[src/rtl/jtag_tap_ctrl_pkg.sv]
// jtag_pkg: TAP state encoding, instruction opcodes and the IR capture
// pattern shared by the TAP controller and its FSM.
// Build option: JTAG_IDCODE_EN enables the IDCODE register and opcode.
package jtag_pkg;

    typedef enum logic [3:0] {
        TLR    = 4'hF,
        RTI    = 4'hC,
        SEL_DR = 4'h7,
        CAP_DR = 4'h6,
        SH_DR  = 4'h2,
        EX1_DR = 4'h1,
        PA_DR  = 4'h3,
        EX2_DR = 4'h0,
        UPD_DR = 4'h5,
        SEL_IR = 4'h4,
        CAP_IR = 4'hE,
        SH_IR  = 4'hA,
        EX1_IR = 4'h9,
        PA_IR  = 4'hB,
        EX2_IR = 4'h8,
        UPD_IR = 4'hD
    } tap_state_t;

    // Opcodes, zero-extended to the IR width by the user; BYPASS is all ones.
    localparam int unsigned OPC_EXTEST         = 0;
    localparam int unsigned OPC_IDCODE         = 1;
    localparam int unsigned OPC_SAMPLE_PRELOAD = 2;

    // Pattern loaded into the IR shift stage in Capture-IR ({0...0,01}).
    localparam int unsigned IR_CAPTURE = 1;

endpackage

[src/rtl/jtag_tap_ctrl_if.sv]
// jtag_tap_ctrl_if: connection between the TAP controller and the
// boundary-scan register chain. The TAP is the master; the BSR cells are
// the slave side.
// Build option: JTAG_IDCODE_EN (not used in this file).
interface jtag_tap_ctrl_if;
    logic bsr_tdi;
    logic bsr_tdo;
    logic shift_dr;
    logic capture_dr;
    logic update_dr;
    logic mode;

    modport master (
        output bsr_tdi, shift_dr, capture_dr, update_dr, mode,
        input  bsr_tdo
    );

    modport slave (
        input  bsr_tdi, shift_dr, capture_dr, update_dr, mode,
        output bsr_tdo
    );
endinterface

[src/rtl/jtag_tap_ctrl_fsm.sv]
// jtag_tap_fsm: the 16-state TAP state machine. TMS is sampled on the rising
// edge of TCK; TRST (active low) forces Test-Logic-Reset asynchronously.
// next_state is exported so the controller can act on entry to TLR.
// Build option: JTAG_IDCODE_EN (not used in this file).
module jtag_tap_fsm
    import jtag_pkg::*;
(
    input  logic       TCK,
    input  logic       TRST,
    input  logic       TMS,
    output tap_state_t state,
    output tap_state_t next_state
);

    // State register with asynchronous return to Test-Logic-Reset.
    always_ff @(posedge TCK or negedge TRST) begin
        if (!TRST) begin
            state <= TLR;
        end else begin
            state <= next_state;
        end
    end

    // Standard 1149.1 transition table; the IR branch mirrors the DR branch.
    always_comb begin
        next_state = TLR;
        case (state)
            TLR:     next_state = TMS ? TLR    : RTI;
            RTI:     next_state = TMS ? SEL_DR : RTI;
            SEL_DR:  next_state = TMS ? SEL_IR : CAP_DR;
            CAP_DR:  next_state = TMS ? EX1_DR : SH_DR;
            SH_DR:   next_state = TMS ? EX1_DR : SH_DR;
            EX1_DR:  next_state = TMS ? UPD_DR : PA_DR;
            PA_DR:   next_state = TMS ? EX2_DR : PA_DR;
            EX2_DR:  next_state = TMS ? UPD_DR : SH_DR;
            UPD_DR:  next_state = TMS ? SEL_DR : RTI;
            SEL_IR:  next_state = TMS ? TLR    : CAP_IR;
            CAP_IR:  next_state = TMS ? EX1_IR : SH_IR;
            SH_IR:   next_state = TMS ? EX1_IR : SH_IR;
            EX1_IR:  next_state = TMS ? UPD_IR : PA_IR;
            PA_IR:   next_state = TMS ? EX2_IR : PA_IR;
            EX2_IR:  next_state = TMS ? UPD_IR : SH_IR;
            UPD_IR:  next_state = TMS ? SEL_DR : RTI;
            default: next_state = TLR;
        endcase
    end

endmodule

[src/rtl/jtag_tap_ctrl.sv]
// jtag_tap_ctrl: IEEE 1149.1-style TAP controller. Holds the instruction
// register, the BYPASS and (optionally) IDCODE data registers, drives the
// BSR strobes and muxes the selected register onto TDO on falling TCK.
// Build option: JTAG_IDCODE_EN adds the IDCODE register/opcode and makes
// IDCODE the reset instruction; without it the IR resets to BYPASS.
module jtag_tap_ctrl
    import jtag_pkg::*;
#(
    parameter int          IR_WIDTH     = 4,
    parameter logic [31:0] IDCODE_VALUE = 32'h1000_0001
) (
    input  logic                TCK,
    input  logic                TRST,
    input  logic                TMS,
    input  logic                TDI,
    output logic                TDO,
    output logic                tdo_en,
    output logic [3:0]          tap_state,
    output logic [IR_WIDTH-1:0] ir_value,
    jtag_tap_ctrl_if.master     bsr_bus
);

    localparam logic [IR_WIDTH-1:0] OP_EXTEST  = IR_WIDTH'(OPC_EXTEST);
    localparam logic [IR_WIDTH-1:0] OP_SAMPLE  = IR_WIDTH'(OPC_SAMPLE_PRELOAD);
    localparam logic [IR_WIDTH-1:0] OP_BYPASS  = '1;
    localparam logic [IR_WIDTH-1:0] IR_CAP_VAL = IR_WIDTH'(IR_CAPTURE);
`ifdef JTAG_IDCODE_EN
    localparam logic [IR_WIDTH-1:0] OP_IDCODE  = IR_WIDTH'(OPC_IDCODE);
    localparam logic [IR_WIDTH-1:0] IR_RESET   = OP_IDCODE;
`else
    localparam logic [IR_WIDTH-1:0] IR_RESET   = OP_BYPASS;
`endif

    tap_state_t          state;
    tap_state_t          next_state;
    logic [IR_WIDTH-1:0] ir_shift;
    logic                bypass_reg;
    logic                sel_bsr;
    logic                dr_tdo;

    jtag_tap_fsm u_fsm (
        .TCK        (TCK),
        .TRST       (TRST),
        .TMS        (TMS),
        .state      (state),
        .next_state (next_state)
    );

    // IR shift stage: capture the fixed pattern, then shift TDI in at the MSB.
    always_ff @(posedge TCK or negedge TRST) begin
        if (!TRST) begin
            ir_shift <= IR_CAP_VAL;
        end else if (state == CAP_IR) begin
            ir_shift <= IR_CAP_VAL;
        end else if (state == SH_IR) begin
            ir_shift <= {TDI, ir_shift[IR_WIDTH-1:1]};
        end
    end

    // Active instruction: reverts on entry to TLR, loads when leaving Update-IR.
    always_ff @(posedge TCK or negedge TRST) begin
        if (!TRST) begin
            ir_value <= IR_RESET;
        end else if (next_state == TLR) begin
            ir_value <= IR_RESET;
        end else if (state == UPD_IR) begin
            ir_value <= ir_shift;
        end
    end

    // One-bit bypass register: cleared on capture so the first bit out is 0.
    always_ff @(posedge TCK or negedge TRST) begin
        if (!TRST) begin
            bypass_reg <= 1'b0;
        end else if (state == CAP_DR) begin
            bypass_reg <= 1'b0;
        end else if (state == SH_DR) begin
            bypass_reg <= TDI;
        end
    end

    assign sel_bsr = (ir_value == OP_EXTEST) || (ir_value == OP_SAMPLE);

`ifdef JTAG_IDCODE_EN
    logic [31:0] id_reg;
    logic        sel_idcode;

    assign sel_idcode = (ir_value == OP_IDCODE);

    // Device ID register: load the ID on capture, shift out LSB first.
    always_ff @(posedge TCK or negedge TRST) begin
        if (!TRST) begin
            id_reg <= IDCODE_VALUE;
        end else if (state == CAP_DR) begin
            id_reg <= IDCODE_VALUE;
        end else if (state == SH_DR) begin
            id_reg <= {TDI, id_reg[31:1]};
        end
    end

    // Serial output of whichever data register the instruction selects.
    always_comb begin
        dr_tdo = bypass_reg;
        if (sel_bsr) begin
            dr_tdo = bsr_bus.bsr_tdo;
        end else if (sel_idcode) begin
            dr_tdo = id_reg[0];
        end
    end
`else
    logic unused_idcode;
    assign unused_idcode = ^IDCODE_VALUE;

    // Serial output of whichever data register the instruction selects.
    always_comb begin
        dr_tdo = bypass_reg;
        if (sel_bsr) begin
            dr_tdo = bsr_bus.bsr_tdo;
        end
    end
`endif

    // TDO changes on falling TCK and holds outside the shift states.
    always_ff @(negedge TCK or negedge TRST) begin
        if (!TRST) begin
            TDO <= 1'b0;
        end else if (state == SH_IR) begin
            TDO <= ir_shift[0];
        end else if (state == SH_DR) begin
            TDO <= dr_tdo;
        end
    end

    assign tdo_en             = (state == SH_DR) || (state == SH_IR);
    assign tap_state          = state;
    assign bsr_bus.bsr_tdi    = TDI;
    assign bsr_bus.mode       = (ir_value == OP_EXTEST);
    assign bsr_bus.shift_dr   = sel_bsr && (state == SH_DR);
    assign bsr_bus.capture_dr = sel_bsr && ((state == CAP_DR) || (state == SH_DR));
    assign bsr_bus.update_dr  = sel_bsr && (state == UPD_DR);

endmodule

[src/flat_wrapper.sv]
// flat-port wrapper written by rule: the top's interface ports become plain ports
module jtag_tap_ctrl_flat import jtag_pkg::*;
#(
    parameter int          IR_WIDTH     = 4,
    parameter logic [31:0] IDCODE_VALUE = 32'h1000_0001
)
  (TCK, TRST, TMS, TDI, TDO, tdo_en, tap_state, ir_value, bsr_bus_bsr_tdi, bsr_bus_shift_dr, bsr_bus_capture_dr, bsr_bus_update_dr, bsr_bus_mode, bsr_bus_bsr_tdo);
  jtag_tap_ctrl_if bsr_bus_i ();
  input  logic TCK;
  input  logic TRST;
  input  logic TMS;
  input  logic TDI;
  output logic TDO;
  output logic tdo_en;
  output logic [3:0] tap_state;
  output logic [IR_WIDTH-1:0] ir_value;
  output wire logic [$bits(bsr_bus_i.bsr_tdi)-1:0] bsr_bus_bsr_tdi;
  output wire logic [$bits(bsr_bus_i.shift_dr)-1:0] bsr_bus_shift_dr;
  output wire logic [$bits(bsr_bus_i.capture_dr)-1:0] bsr_bus_capture_dr;
  output wire logic [$bits(bsr_bus_i.update_dr)-1:0] bsr_bus_update_dr;
  output wire logic [$bits(bsr_bus_i.mode)-1:0] bsr_bus_mode;
  input wire logic [$bits(bsr_bus_i.bsr_tdo)-1:0] bsr_bus_bsr_tdo;
  assign bsr_bus_bsr_tdi = bsr_bus_i.bsr_tdi;
  assign bsr_bus_shift_dr = bsr_bus_i.shift_dr;
  assign bsr_bus_capture_dr = bsr_bus_i.capture_dr;
  assign bsr_bus_update_dr = bsr_bus_i.update_dr;
  assign bsr_bus_mode = bsr_bus_i.mode;
  assign bsr_bus_i.bsr_tdo = bsr_bus_bsr_tdo;
  jtag_tap_ctrl #(.IR_WIDTH(IR_WIDTH), .IDCODE_VALUE(IDCODE_VALUE)) u_core (.TCK(TCK), .TRST(TRST), .TMS(TMS), .TDI(TDI), .TDO(TDO), .tdo_en(tdo_en), .tap_state(tap_state), .ir_value(ir_value), .bsr_bus(bsr_bus_i));
endmodule
[config.mk]
export PLATFORM = ihp-sg13g2
export DESIGN_NAME = jtag_tap_ctrl_flat
export DESIGN_NICKNAME = d
export VERILOG_FILES = /design/src/rtl/jtag_tap_ctrl_pkg.sv /design/src/rtl/jtag_tap_ctrl_if.sv /design/src/rtl/jtag_tap_ctrl_fsm.sv /design/src/rtl/jtag_tap_ctrl.sv /design/src/flat_wrapper.sv
export SDC_FILE = /design/constraint.sdc
export NUM_CORES = 1
export LEC_CHECK = 0
export ABC_AREA = 1
export CAP_MARGIN = 0
export CELL_PAD_IN_SITES_DETAIL_PLACEMENT = 1
export CELL_PAD_IN_SITES_GLOBAL_PLACEMENT = 2
export CORE_AREA = 18 18 81 84
export CTS_CLUSTER_DIAMETER = 30
export DETAILED_ROUTE_END_ITERATION = 10
export DIE_AREA = 0 0 99 102
export DONT_BUFFER_PORTS = 1
export PLACE_DENSITY = 0.82
export RECOVER_POWER = 25
export SLEW_MARGIN = 10
export SYNTH_ARGS = -nofsm -noshare
export SYNTH_HDL_FRONTEND = slang
export SYNTH_HIERARCHICAL = 1
export SYNTH_SLANG_ARGS = --single-unit
[constraint.sdc]
create_clock -name TCK -period 2.1 [get_ports TCK]
set_input_delay 0.315 -clock TCK [delete_from_list [all_inputs] [get_ports TCK]]
set_output_delay 0.315 -clock TCK [all_outputs]
set_load 0.05 [all_outputs]
# Yosys cells after proc, flatten, opt, wreduce, memory -nomap -nowiden

Index checks and enable logic that the tools add are counted.

Divide/modulo/power cells: 0
Mux-type cells: 22
Equal/unequal tests: 17
$mul: 0
Magnitude comparators: 0
Reductions and logical operators: 15
Shift-type cells: 0
Bitwise gates (word level): 0
Add/sub/neg operators: 0

Operators by type and width:

| cell               | count |
|---|---|
| $pmux 4 s12        | 1 |
| $eq 4x4->1 const B | 9 |
| $mux 4             | 5 |
| $eq 4x3->1 const B | 4 |
| $eq 4x2->1 const B | 3 |
| $mux 2             | 6 |
| $mux 3             | 4 |
| $logic_not 4->1    | 2 |
| $reduce_bool 2->1  | 4 |
| $mux 1             | 6 |
| $eq 4x1->1 const B | 1 |
| $reduce_or 2->1    | 2 |
| $logic_and 1x1->1  | 3 |
| $logic_or 1x1->1   | 3 |
| $reduce_or 3->1    | 1 |

Word-level logic and storage cells: 59
Memories: 0
Bits in read-only memories: 0
RAM bits: 0
Register bits after elaboration: 14
Latch bits: 0

# Logic depth before layout (Yosys ltp)

Gate-level depths: netlist of run 1.

Depth in word-level cells: 5
Gate-level depth with buffers: 10
Mapped depth without buffers: 10

# Modules after synthesis

Netlist of run 1, hierarchy kept.

Modules (own cells, without submodules):

| module        | area an instance (µm²) | instances | cells each |
|---|---|---|---|
| jtag_tap_ctrl | 959.8                  | 1         | 65 |
| jtag_tap_fsm  | 558.8                  | 1         | 46 |

==> results of run 1 <==
[layer usage]
metal | GRT usage [%] | part of all wire, %
Metal2 | 9.17 | 49
Metal3 | 7.58 | 51
Metal4 | 0 | 0
Metal5 | 0 | 0
[power by group through the flow]
stage | clock network (W) | registers [W] | logic, W
floorplan | 0.00000355 | 0.000612 | 0.000417
global placement | 0.00000355 | 0.000632 | 0.000490
detailed placement | 0.00000355 | 0.000636 | 0.000498
CTS | 0.0000954 | 0.000627 | 0.000499
global route | 0.000108 | 0.000635 | 0.000552
finish | 0.0000912 | 0.000624 | 0.000493
[worst reg2reg max path: stages (launching register included)]
cell and delay (ns):
dfrbpq_2 0.23, inv_4 0.10, inv_2 0.07, nor3_2 0.15, nand2_2 0.11, nand3_1 0.06
nand2_1 0.05, nand2_1 0.03
[kinds of logic (layout without fill, tap and decap cells)]
kind of cell,count (synthesis),in the layout
flops,14,14
buf+inv,25,31
compound gates,12,12
simple gates,59,59
mux,1,1
[per-stage QoR]
step                total power, W  hold WS, ns
finish                     0.00121        0.227
global route               0.00129        0.208
CTS                        0.00122        0.228
detailed placement         0.00114        0.295
global placement           0.00113        0.300
floorplan                  0.00103        0.268
[cell type report]
cell class	instances	share of cell area, %
timing repair buffer	3	1.38
inverter	23	9.77
clock buffer	4	2.18
multi-input combinational	72	42.5
clock inverter	1	0.345
sequential	14	43.8
[worst paths after layout]
kind	endpoint	slack (ns)	depth (start not counted)
setup / recovery	u_core/TDO	0.19	7
hold / removal	u_core/ir_value[0]	0.23	0
setup reg to reg	u_core/TDO	0.19	7
hold reg to reg	u_core/ir_shift[0]	0.32	1
max in group asynchronous	u_core/TDO	0.83	0
min in group TCK	u_core/u_fsm/state[1]	0.26	2
[cell usage after synthesis (all sizes together)]
| cell | number |
|---|---|
| nand3 | 7 |
| buf | 1 |
| nand4 | 2 |
| nor3 | 5 |
| nor2b | 5 |
| nor2 | 6 |
| inv | 24 |
| nand2b | 2 |
| nand3b | 1 |
| nand2 | 31 |
| a22oi | 1 |
| o21ai | 8 |
| mux2 | 1 |
| dfrbpq | 14 |
| a21oi | 3 |
==> qor.tcl, run 1 <==
set qor(die-area_mm2) 0.0101
set qor(route.metal3.wl_mm) 1.44
set qor(p_clk_share_pct) 7.5
set qor(io-pin-count) 20
set qor(switching_power_w) 0.000498
set qor(cts_buffers) 3
set qor(tritoncts_num_sinks) 14
set qor(drt-total-wl_mm) 2.84
set qor(p_leak_nw) 145
set qor(clk_root_buffer_cell) {buf_2}
set qor(synthCells) 111
set qor(route.layer.metal2.wl_mm) 1.41
set qor(layout_commonest_cell) {nand2_1}
set qor(resized_cells_post_cts) 0
set qor(layout_top_registers) {u_core/ir_shift: 4 flops, u_core/ir_value: 4 flops, u_core/u_fsm/state: 4 flops}
set qor(cts_tree) {built}
set qor(io_buffers) 0
set qor(synth_xor_area_share_pct) 0
set qor(nWellTaps) 0
set qor(overall_via_count_from_detail_route) 689
set qor(post-synth-top-area-fraction_pct) 45.2
set qor(critical-path-slowest-cell) {dfrbpq_2}
set qor(class_of_the_tightest_hold_or_removal_check) {in -> async}
set qor(start_util_pct) 37.9
set qor(placedCellCount) 113
set qor(flops_latches_synth) 14
set qor(critical_path_class) {reg -> reg}
set qor(die-width_um) 99
set qor(drtAntennaViolNets) 0
set qor(grt_start_max_net_pins) 15
set qor(post-place-ws_ns) 0.193
set qor(synth.area.mux_share_pct) 1.19
set qor(synth_area_leaders) {dfrbpq_1 45%, nand2_1 11%, inv_1 6.1%}
set qor(mapped_area_mm2) 0.00152
set qor(final.setup_skew_ns) 0.0414
set qor(metal4WireLength_um) 0
set qor(fin_ws_ns) 0.189
set qor(post_detail_place_hpwl_mm) 2.33
set qor(commonest_cells_after_routing_fill_and_taps_aside) {23 x nand2_1, 16 x inv_1, 11 x dfrbpq_1, 8 x nand2_2, 8 x o21ai_1}
set qor(timing.slew.headroom_pct) 81.3
set qor(synth-simple-area-share_pct) 35.7
set qor(p_comb_share_pct) 40.8
set qor(groute.usage.overall_pct) 4.16
set qor(drcViolationCount) 0
set qor(yosys.area.top_type) {dfrbpq_1}
set qor(nets) 123
set qor(die-height_um) 102
set qor(layout-drive-gt1-share_pct) 25.6
set qor(crit_fanout) 6
set qor(power.switching_fraction_pct) 41.2
set qor(power.internal_w) 0.000711
set qor(final.setup.tns_ns) 0
set qor(final_util_pct) 39.4
set qor(grt_antenna_before_repair) 0
set qor(synth-seq-area-share_pct) 45.2
set qor(critPathBufInv) 2
set qor(crit_family) {simple AND/OR/NAND/NOR gates}
set qor(clock_latency_ns) 0.21
set qor(floorplan_core_area_mm2) 0.00401
set qor(detail_route.first_pass.iterations) 3
set qor(syn_to_final_growth_pct) 3.94
set qor(place_congestion) 0.481
set qor(avgRoutedWirePerCell_um) 24.3
set qor(cts_max_level) 1
set qor(grt_overflow) 0
set qor(crit_path_frequent_cell) {nand2_1}
set qor(worst_setup_path_start_kind) {flop}
set qor(vias_per_cell) 5.89
set qor(synth-compound-area-share_pct) 7.29
set qor(synth_fp_nets) 116
set qor(cp_slowest_stage_delay_ns) 0.23
set qor(main_combinational_cell_family_by_area_after_synthesis) {simple AND/OR/NAND/NOR gates}
set qor(fillers) 308
set qor(worstPathRequired_ns) 1.15
set qor(power_density_mw_per_mm2) 766
set qor(multi_input_area_um2) 671
set qor(worst_ep_arrival_time_ns) 0.96
set qor(drv_cap) 0
set qor(number_of_global_route_vias_before_repair) 754
set qor(worst-slew-pin-transition_ns) 0.468
set qor(kind_of_capture_point_of_the_worst_setup_path) {flop}
set qor(unrepaired_setup_endpoints_after_global_routing) {no}
set qor(cts.reportedPaths.clkPinSlew_ns) 0.08
set qor(rows) 17
set qor(vdd_drop_max_v) 0.00478
set qor(clk_path_buf_depth) 2
set qor(placed_area_mm2) 0.00154
set qor(finalSetupViolCount) 0
set qor(worstPathCellList) {inv_4 -> inv_2 -> nor3_2 -> nand2_2 -> nand3_1 -> nand2_1 -> nand2_1}
set qor(drv_fanout) 0
set qor(design_area_mm2) 0.00158
set qor(finalHoldViolCount) 0
set qor(post_cts.repair.setup_buffers) 0
set qor(critPathLaunch) {u_core/u_fsm/state[1]}
set qor(number_of_inserted_diodes) 0
set qor(non_filler_cells_in_the_finished_layout) 117
set qor(maxSlewViolCount) 0
set qor(final-seq-area_um2) 691
set qor(first_pass_grt_wire_length_mm) 4.54
set qor(seq_power_share_pct) 51.6
set qor(synth_cell_types) 22
set qor(r2r-start) {u_core/u_fsm/state[1]}
set qor(initialDrtViolationCount) 21
set qor(run_status) {finished clean}
set qor(synthesis.area_per_instance_um2) 13.7
set qor(yosys_warnings) 5
set qor(cts.hold.buffers_added) 0
Note: power is estimated with default switching activity, not from simulation.
==> inputs of run 2 (changes only) <==
--- a/config.mk
+++ b/config.mk
@@ -5,7 +5,6 @@
 export SDC_FILE = /design/constraint.sdc
 export NUM_CORES = 1
 export LEC_CHECK = 0
-export ABC_AREA = 1
 export CAP_MARGIN = 0
 export CELL_PAD_IN_SITES_DETAIL_PLACEMENT = 1
 export CELL_PAD_IN_SITES_GLOBAL_PLACEMENT = 2
@@ -14,7 +13,7 @@
 export DETAILED_ROUTE_END_ITERATION = 10
 export DIE_AREA = 0 0 99 102
 export DONT_BUFFER_PORTS = 1
-export PLACE_DENSITY = 0.82
+export PLACE_DENSITY = 0.76
 export RECOVER_POWER = 25
 export SLEW_MARGIN = 10
 export SYNTH_ARGS = -nofsm -noshare
==> constraint.sdc (replaced) <==
create_clock -name TCK -period 1.85 [get_ports TCK]
set_input_delay 0.2775 -clock TCK [delete_from_list [all_inputs] [get_ports TCK]]
set_output_delay 0.2775 -clock TCK [all_outputs]
set_load 0.05 [all_outputs]
==> run 2 against run 1 <==
Die area did not move. Critical path depth fell by 7. Sequential share of layout area rose by 1.1 points. Critical path type is now reg -> out.
==> qor.tcl, run 2 <==
set qor(layout_commonest_cell) {dfrbpq_1} ;# was nand2_1
set qor(io_buffers) 0 ;# unchanged
set qor(p_leak_nw) 150 ;# was 145 nW
set qor(io-pin-count) 20 ;# unchanged
set qor(start_util_pct) 35.7 ;# was 37.9%
set qor(r2r-start) {u_core/u_fsm/state[0]} ;# was u_core/u_fsm/state[1]
set qor(overall_via_count_from_detail_route) 631 ;# was 689
set qor(synth-seq-area-share_pct) 48.0 ;# was 45.2%
set qor(yosys.area.top_type) {dfrbpq_1} ;# unchanged
set qor(kind_of_capture_point_of_the_worst_setup_path) {output port} ;# was flop
set qor(synth.most_common_cell) {dfrbpq_1} ;# was nand2_1
set qor(drv_cap) 0 ;# unchanged
set qor(drt-total-wl_mm) 2.78 ;# was 2.84 mm
set qor(initialDrtViolationCount) 19 ;# was 21
set qor(worst_setup_path_start_kind) {flop} ;# unchanged
set qor(critical_path_cell_count) 0 ;# was 7
set qor(placedCellCount) 101 ;# was 113
set qor(post_detail_place_hpwl_mm) 2.18 ;# was 2.33 mm
set qor(groute.usage.overall_pct) 4.04 ;# was 4.16%
set qor(crit_fanout) 2 ;# was 6
set qor(clock_latency_ns) 0.21 ;# about the same
set qor(maxSlewViolCount) 0 ;# unchanged
set qor(cts_tree) {built} ;# unchanged
set qor(die-width_um) 99 ;# unchanged
set qor(timing.slew.headroom_pct) 82.5 ;# was 81.3%
set qor(grt_antenna_before_repair) 0 ;# unchanged
set qor(drv_fanout) 0 ;# unchanged
set qor(run_status) {finished clean} ;# unchanged
set qor(clk_root_buffer_cell) {buf_2} ;# unchanged
set qor(worstPathRequired_ns) 1.57 ;# was 1.15 ns
set qor(nWellTaps) 0 ;# unchanged
set qor(synth_area_leaders) {dfrbpq_1 48%, mux2_1 6.3%, a21oi_1 5.7%} ;# was dfrbpq_1 45%, nand2_1 11%, inv_1 6.1%
set qor(critical_path_class) {reg -> out} ;# was reg -> reg
set qor(mapped_area_mm2) 0.00143 ;# was 0.00152 mm^2
set qor(commonest_cells_after_routing_fill_and_taps_aside) {14 x dfrbpq_1, 12 x buf_1, 12 x inv_1, 9 x o21ai_1, 9 x a21oi_1} ;# was 23 x nand2_1, 16 x inv_1, 11 x dfrbpq_1, 8 x nand2_2, 8 x o21ai_1
set qor(number_of_global_route_vias_before_repair) 686 ;# was 754
set qor(synth_ff_type) {dfrbpq_1} ;# unchanged
set qor(detail_route.first_pass.iterations) 3 ;# unchanged
set qor(avgRoutedWirePerCell_um) 26.5 ;# was 24.3 um
set qor(route.layer.metal2.wl_mm) 1.49 ;# was 1.41 mm
set qor(die-area_mm2) 0.0101 ;# unchanged
set qor(power_density_mw_per_mm2) 873 ;# was 766 mW/mm^2
set qor(syn_to_final_growth_pct) 6.85 ;# was 3.94%
set qor(synth.top_cells.by_count) {14 x dfrbpq_1, 12 x inv_1, 9 x a21oi_1, 9 x o21ai_1, 8 x nor2_1} ;# was 23 x nand2_1, 17 x inv_1, 14 x dfrbpq_1
set qor(final.setup_skew_ns) 0.0463 ;# was 0.0414 ns
set qor(class_of_the_tightest_hold_or_removal_check) {in -> reg} ;# was in -> async
set qor(whs_path_depth) 1
set qor(layout-drive-gt1-share_pct) 6.67 ;# was 25.6%
set qor(layout_top_registers) {u_core/ir_shift: 4 flops, u_core/ir_value: 4 flops, u_core/u_fsm/state: 4 flops} ;# unchanged
set qor(setup.reg_to_reg.worst_slack_ns) 0.16 ;# was 0.19 ns
set qor(metal4WireLength_um) 0 ;# unchanged
set qor(non_filler_cells_in_the_finished_layout) 105 ;# was 117
set qor(number_of_inserted_diodes) 0 ;# unchanged
set qor(cts_max_level) 1 ;# unchanged
set qor(timing.hold.worst.start) {TMS}
set qor(drtAntennaViolNets) 0 ;# unchanged
set qor(worstHoldEndpoint) {u_core/u_fsm/state[0]}
set qor(cts_buffers) 3 ;# unchanged
set qor(worst_r2r_endpoint) {u_core/TDO} ;# unchanged
set qor(grt_start_max_net_pins) 15 ;# unchanged
set qor(cts.hold.buffers_added) 0 ;# unchanged
set qor(final.setup.tns_ns) 0 ;# unchanged
set qor(place_congestion) 0.457 ;# was 0.481
set qor(floorplan_core_area_mm2) 0.00401 ;# unchanged
set qor(nets) 111 ;# was 123
set qor(route.metal3.wl_mm) 1.29 ;# was 1.44 mm
set qor(synth_fp_nets) 97 ;# was 116
set qor(worst-slew-pin-transition_ns) 0.438 ;# was 0.468 ns
set qor(finalSetupViolCount) 0 ;# unchanged
set qor(clk_path_buf_depth) 2 ;# unchanged
set qor(top_signal_layer_used) {Metal3} ;# unchanged
set qor(synthesis.area_per_instance_um2) 15.5 ;# was 13.7 um^2
set qor(vias_per_cell) 6.01 ;# was 5.89
set qor(post_cts.repair.setup_buffers) 0 ;# unchanged
set qor(first_pass_grt_wire_length_mm) 4.41 ;# was 4.54 mm
set qor(tritoncts_num_sinks) 14 ;# unchanged
set qor(cts.reportedPaths.clkPinSlew_ns) 0.09 ;# was 0.08 ns
set qor(rows) 17 ;# unchanged
set qor(vdd_drop_max_v) 0.00343 ;# was 0.00478 V
set qor(drcViolationCount) 0 ;# unchanged
set qor(resized_cells_post_cts) 0 ;# unchanged
set qor(synth_cell_types) 24 ;# was 22
set qor(flops_latches_synth) 14 ;# unchanged
set qor(post-synth-top-area-fraction_pct) 48.0 ;# was 45.2%
set qor(synthCells) 92 ;# was 111
set qor(finalHoldViolCount) 0 ;# unchanged
set qor(r2r_cells) 4 ;# was 7
set qor(worst_ep_arrival_time_ns) 1.47 ;# was 0.96 ns
set qor(yosys_warnings) 5 ;# unchanged
set qor(die-height_um) 102 ;# unchanged
set qor(grt_overflow) 0 ;# unchanged
set qor(unrepaired_setup_endpoints_after_global_routing) {no} ;# unchanged
-- run 2: where the power goes --
part	internal [W]	switching [W]
clock	0.0000404	0.0000636
sequential	0.000593	0.000103
combinational	0.000179	0.000355
-- run 2: routing by layer --
layer   track usage (%)  vias to the layer above
Metal1                -                      345
Metal2             10.3                      286
Metal3             6.21                        0
Metal4                0                        0
Metal5                0                        -
-- run 2: worst max path at each step --
stage,start,to,slack [ns]
after detailed placement,u_core/u_fsm/state[0],u_core/TDO,0.15
final,u_core/TDO,TDO,0.11
after floorplan,u_core/u_fsm/state[0],u_core/TDO,0.07
after global routing,u_core/u_fsm/state[2],bsr_bus_update_dr,0.01
after CTS,u_core/TDO,TDO,0.09
after global placement,u_core/u_fsm/state[2],u_core/TDO,0.20
-- run 2: cell type report --
type | instances | area, um^2
clock inverter | 1 | 5.44
inverter | 12 | 67.1
clock buffer | 4 | 34.5
sequential | 14 | 686
fill | 298 | 2480
multi-input combinational | 63 | 655
timing repair buffer | 11 | 79.8
-- run 2: kinds of logic (layout without fill, tap and decap cells) --
logic type             Yosys count  in the layout  share of synthesized area (%)
buffers and inverters           15             28                           6.22
DFF                             14             14                           48.0
and+or+nand+nor                 35             35                           23.5
AOI/OAI and AO/OA               23             23                           16.0
muxes                            5              5                           6.35
-- run 2: through the flow --
stage | instance area (um^2) | hold slack (ns) | util, % | total power, W | setup WS, ns
final | 1530 | 0.171 | 38.1 | 0.00133 | 0.107
after global routing | 1530 | 0.156 | 38.1 | 0.00142 | 0.00991
after CTS | 1530 | 0.168 | 38.1 | 0.00135 | 0.0933
after detailed placement | 1490 | 0.301 | 37.2 | 0.00125 | 0.145
after global placement | 1490 | 0.297 | 37.2 | 0.00124 | 0.202
after floorplan | 1430 | 0.282 | - | 0.00112 | 0.0676
==> inputs of run 3 (changes only) <==
--- a/config.mk
+++ b/config.mk
@@ -8,12 +8,12 @@
 export CAP_MARGIN = 0
 export CELL_PAD_IN_SITES_DETAIL_PLACEMENT = 1
 export CELL_PAD_IN_SITES_GLOBAL_PLACEMENT = 2
-export CORE_AREA = 18 18 81 84
+export CORE_MARGIN = 20
+export CORE_UTILIZATION = 34
 export CTS_CLUSTER_DIAMETER = 30
 export DETAILED_ROUTE_END_ITERATION = 10
-export DIE_AREA = 0 0 99 102
 export DONT_BUFFER_PORTS = 1
-export PLACE_DENSITY = 0.76
+export PLACE_DENSITY = 0.72
 export RECOVER_POWER = 25
 export SLEW_MARGIN = 10
 export SYNTH_ARGS = -nofsm -noshare
==> constraint.sdc (replaced) <==
create_clock -name TCK -period 1.5 [get_ports TCK]
set_input_delay 0.225 -clock TCK [delete_from_list [all_inputs] [get_ports TCK]]
set_output_delay 0.225 -clock TCK [all_outputs]
set_load 0.05 [all_outputs]
==> run 3 against run 2 <==
Worst setup slack worse by 0.057 ns. Non-clock buffer count is 6 higher. Clock-buffer cell count stayed put. Sequential share of layout area is 1.4 points lower. Final cell count is 5.7% higher. Routed wire length is 1.7% higher. Register-to-register slack worse by 0.08 ns. Sequential power is 20% higher. Utilization is 2.9 points higher. Hold slack worse by 0.060 ns. Clock power is 25% higher. Largest power group unchanged. Highest routed layer unchanged.
==> qor.tcl, run 3 (same netlist as run 2, synthesis figures left out) <==
set qor(run_status) {finished clean} ;# unchanged
set qor(nets) 117 ;# was 111
set qor(hold_ws_ns) 0.111 ;# was 0.171 ns
set qor(switching_power_w) 0.000654 ;# was 0.000522 W
set qor(placed_area_mm2) 0.00155 ;# was 0.00149 mm^2
set qor(grt_max_usage_layer) {Metal2} ;# unchanged
set qor(overall_via_count_from_detail_route) 682 ;# was 631
set qor(cts_tree) {built} ;# unchanged
set qor(worst_ep_arrival_time_ns) 1.22 ;# was 1.47 ns
set qor(design_area_mm2) 0.00159 ;# was 0.00153 mm^2
set qor(clk_path_buf_depth) 2 ;# unchanged
set qor(post_cts.repair.setup_buffers) 0 ;# unchanged
set qor(groute.usage.overall_pct) 3.90 ;# was 4.04%
set qor(cts.hold.buffers_added) 0 ;# unchanged
set qor(cts_max_level) 1 ;# unchanged
set qor(post-place-ws_ns) 0.0568 ;# was 0.145 ns
set qor(drt-total-wl_mm) 2.83 ;# was 2.78 mm
set qor(initialDrtViolationCount) 28 ;# was 19
set qor(kind_of_capture_point_of_the_worst_setup_path) {output port} ;# unchanged
set qor(commonest_cells_after_routing_fill_and_taps_aside) {16 x buf_1, 10 x dfrbpq_1, 9 x inv_1, 9 x o21ai_1, 9 x a21oi_1} ;# was 14 x dfrbpq_1, 12 x buf_1, 12 x inv_1, 9 x o21ai_1, 9 x a21oi_1
set qor(number_of_inserted_diodes) 0 ;# unchanged
set qor(crit_fanout) 2 ;# unchanged
set qor(drcViolationCount) 0 ;# unchanged
set qor(start_util_pct) 36.8 ;# was 35.7%
set qor(critical_path_class) {reg -> out} ;# unchanged
set qor(worst_setup_path_start_kind) {flop} ;# unchanged
set qor(tritoncts_num_sinks) 14 ;# unchanged
set qor(number_of_global_route_vias_before_repair) 750 ;# was 686
set qor(power_density_mw_per_mm2) 1060 ;# was 873 mW/mm^2
set qor(grt_antenna_before_repair) 0 ;# unchanged
set qor(drv_cap) 0 ;# unchanged
set qor(floorplan_core_area_mm2) 0.00389 ;# was 0.00401 mm^2
set qor(grt_util_metal4_pct) 0.0452 ;# was 0%
set qor(place_congestion) 0.490 ;# was 0.457
set qor(rows) 16 ;# was 17
set qor(drv_fanout) 0 ;# unchanged
set qor(layout_commonest_cell) {buf_1} ;# was dfrbpq_1
set qor(p_leak_nw) 138 ;# was 150 nW
set qor(finalSetupViolCount) 0 ;# unchanged
set qor(layout-drive-gt1-share_pct) 14.4 ;# was 6.67%
set qor(final.setup_skew_ns) 0.0364 ;# was 0.0463 ns
set qor(cts_buffers) 3 ;# unchanged
set qor(clk_root_buffer_cell) {buf_2} ;# unchanged
set qor(maxSlewViolCount) 0 ;# unchanged
set qor(layout_top_registers) {u_core/ir_shift: 4 flops, u_core/ir_value: 4 flops, u_core/u_fsm/state: 4 flops} ;# unchanged
set qor(cts.reportedPaths.clkPinSlew_ns) 0.08 ;# was 0.09 ns
set qor(route.metal3.wl_mm) 1.44 ;# was 1.29 mm
set qor(p_comb_share_pct) 42.7 ;# was 40.0%
set qor(finalHoldViolCount) 0 ;# unchanged
set qor(grtUsagemetal2_pct) 9.49 ;# was 10.3%
set qor(die-width_um) 105 ;# was 99 um
set qor(drtAntennaViolNets) 0 ;# unchanged
set qor(grt_start_max_net_pins) 15 ;# unchanged
set qor(unrepaired_setup_endpoints_after_global_routing) {no} ;# unchanged
set qor(io-pin-count) 20 ;# unchanged
set qor(route.layer.metal2.wl_mm) 1.39 ;# was 1.49 mm
set qor(syn_to_final_growth_pct) 11.5 ;# was 6.85%
set qor(clock_latency_ns) 0.21 ;# about the same
set qor(metal4WireLength_um) 0 ;# unchanged
set qor(power.switching_fraction_pct) 38.6 ;# was 39.1%
set qor(class_of_the_tightest_hold_or_removal_check) {in -> reg} ;# unchanged
set qor(nWellTaps) 0 ;# unchanged
set qor(use_metal3_pct) 6.47 ;# was 6.21%
set qor(first_pass_grt_wire_length_mm) 4.73 ;# was 4.41 mm
set qor(detail_route.first_pass.iterations) 3 ;# unchanged
set qor(grt_overflow) 0 ;# unchanged
set qor(post_detail_place_hpwl_mm) 2.23 ;# was 2.18 mm
set qor(seq_power_share_pct) 49.6 ;# was 52.2%
set qor(fin_ws_ns) 0.0502 ;# was 0.107 ns
set qor(total_power_w) 0.00169 ;# was 0.00133 W
set qor(avgRoutedWirePerCell_um) 25.5 ;# was 26.5 um
set qor(power.internal_w) 0.00104 ;# was 0.000813 W
set qor(io_buffers) 0 ;# unchanged
set qor(worst-slew-pin-transition_ns) 0.272 ;# was 0.438 ns
set qor(vdd_drop_max_v) 0.00520 ;# was 0.00343 V
set qor(final.setup.tns_ns) 0 ;# unchanged
set qor(worstPathRequired_ns) 1.27 ;# was 1.57 ns
set qor(die-height_um) 105 ;# was 102 um
set qor(vias_per_cell) 6.14 ;# was 6.01
set qor(timing.slew.headroom_pct) 89.1 ;# was 82.5%
set qor(p_clk_share_pct) 7.7 ;# was 7.8%
set qor(die-area_mm2) 0.0110 ;# was 0.0101 mm^2
run 3: worst paths after layout:
check / startpoint / to / slack, ns / depth (start not counted)
setup reg to reg: u_core/ir_value[2] / u_core/TDO / 0.08 / 3
hold / removal: TMS / u_core/u_fsm/state[0] / 0.11 / 1
min in group asynchronous: TRST / u_core/ir_value[3] / 0.14 / 0
max in group asynchronous: TRST / u_core/TDO / 0.62 / 0
hold reg to reg: u_core/ir_value[1] / u_core/ir_value[1] / 0.33 / 2
setup / recovery: u_core/TDO / TDO / 0.05 / 0
run 3: per-stage QoR:
stage	cells	utilization, %
5_1_grt	111	41.0
2_1_floorplan	92	-
3_3_place_gp	107	39.9
6_report	111	41.0
4_1_cts	111	40.8
3_5_place_dp	107	39.9
run 3: power by group through the flow:
stage                       clock, W  combinational (W)  sequential [W]
after detailed placement  0.00000497           0.000729        0.000845
after global routing        0.000148           0.000797        0.000852
after CTS                   0.000137           0.000732        0.000835
after global placement    0.00000497           0.000724        0.000836
final                       0.000130           0.000723        0.000838
after floorplan           0.00000497           0.000549        0.000845
run 3: cell type report:
| type | instances | area (um^2) |
|---|---|---|
| inverter | 12 | 79.8 |
| clock buffer | 4 | 34.5 |
| sequential | 14 | 693 |
| clock inverter | 1 | 5.44 |
| fill | 285 | 2300 |
| multi-input combinational | 63 | 655 |
| timing repair buffer | 17 | 127 |
run 3: layer usage:
layer,up-vias,part of all wire [%]
Metal1,359,-
Metal2,323,49
Metal3,0,51
Metal4,0,0
Metal5,-,0
run 3: timing repair:
item | in CTS | in global routing
setup endpoints to repair | 1 | 2
pin swaps | 0 | 1
resized for setup | 1 | 4
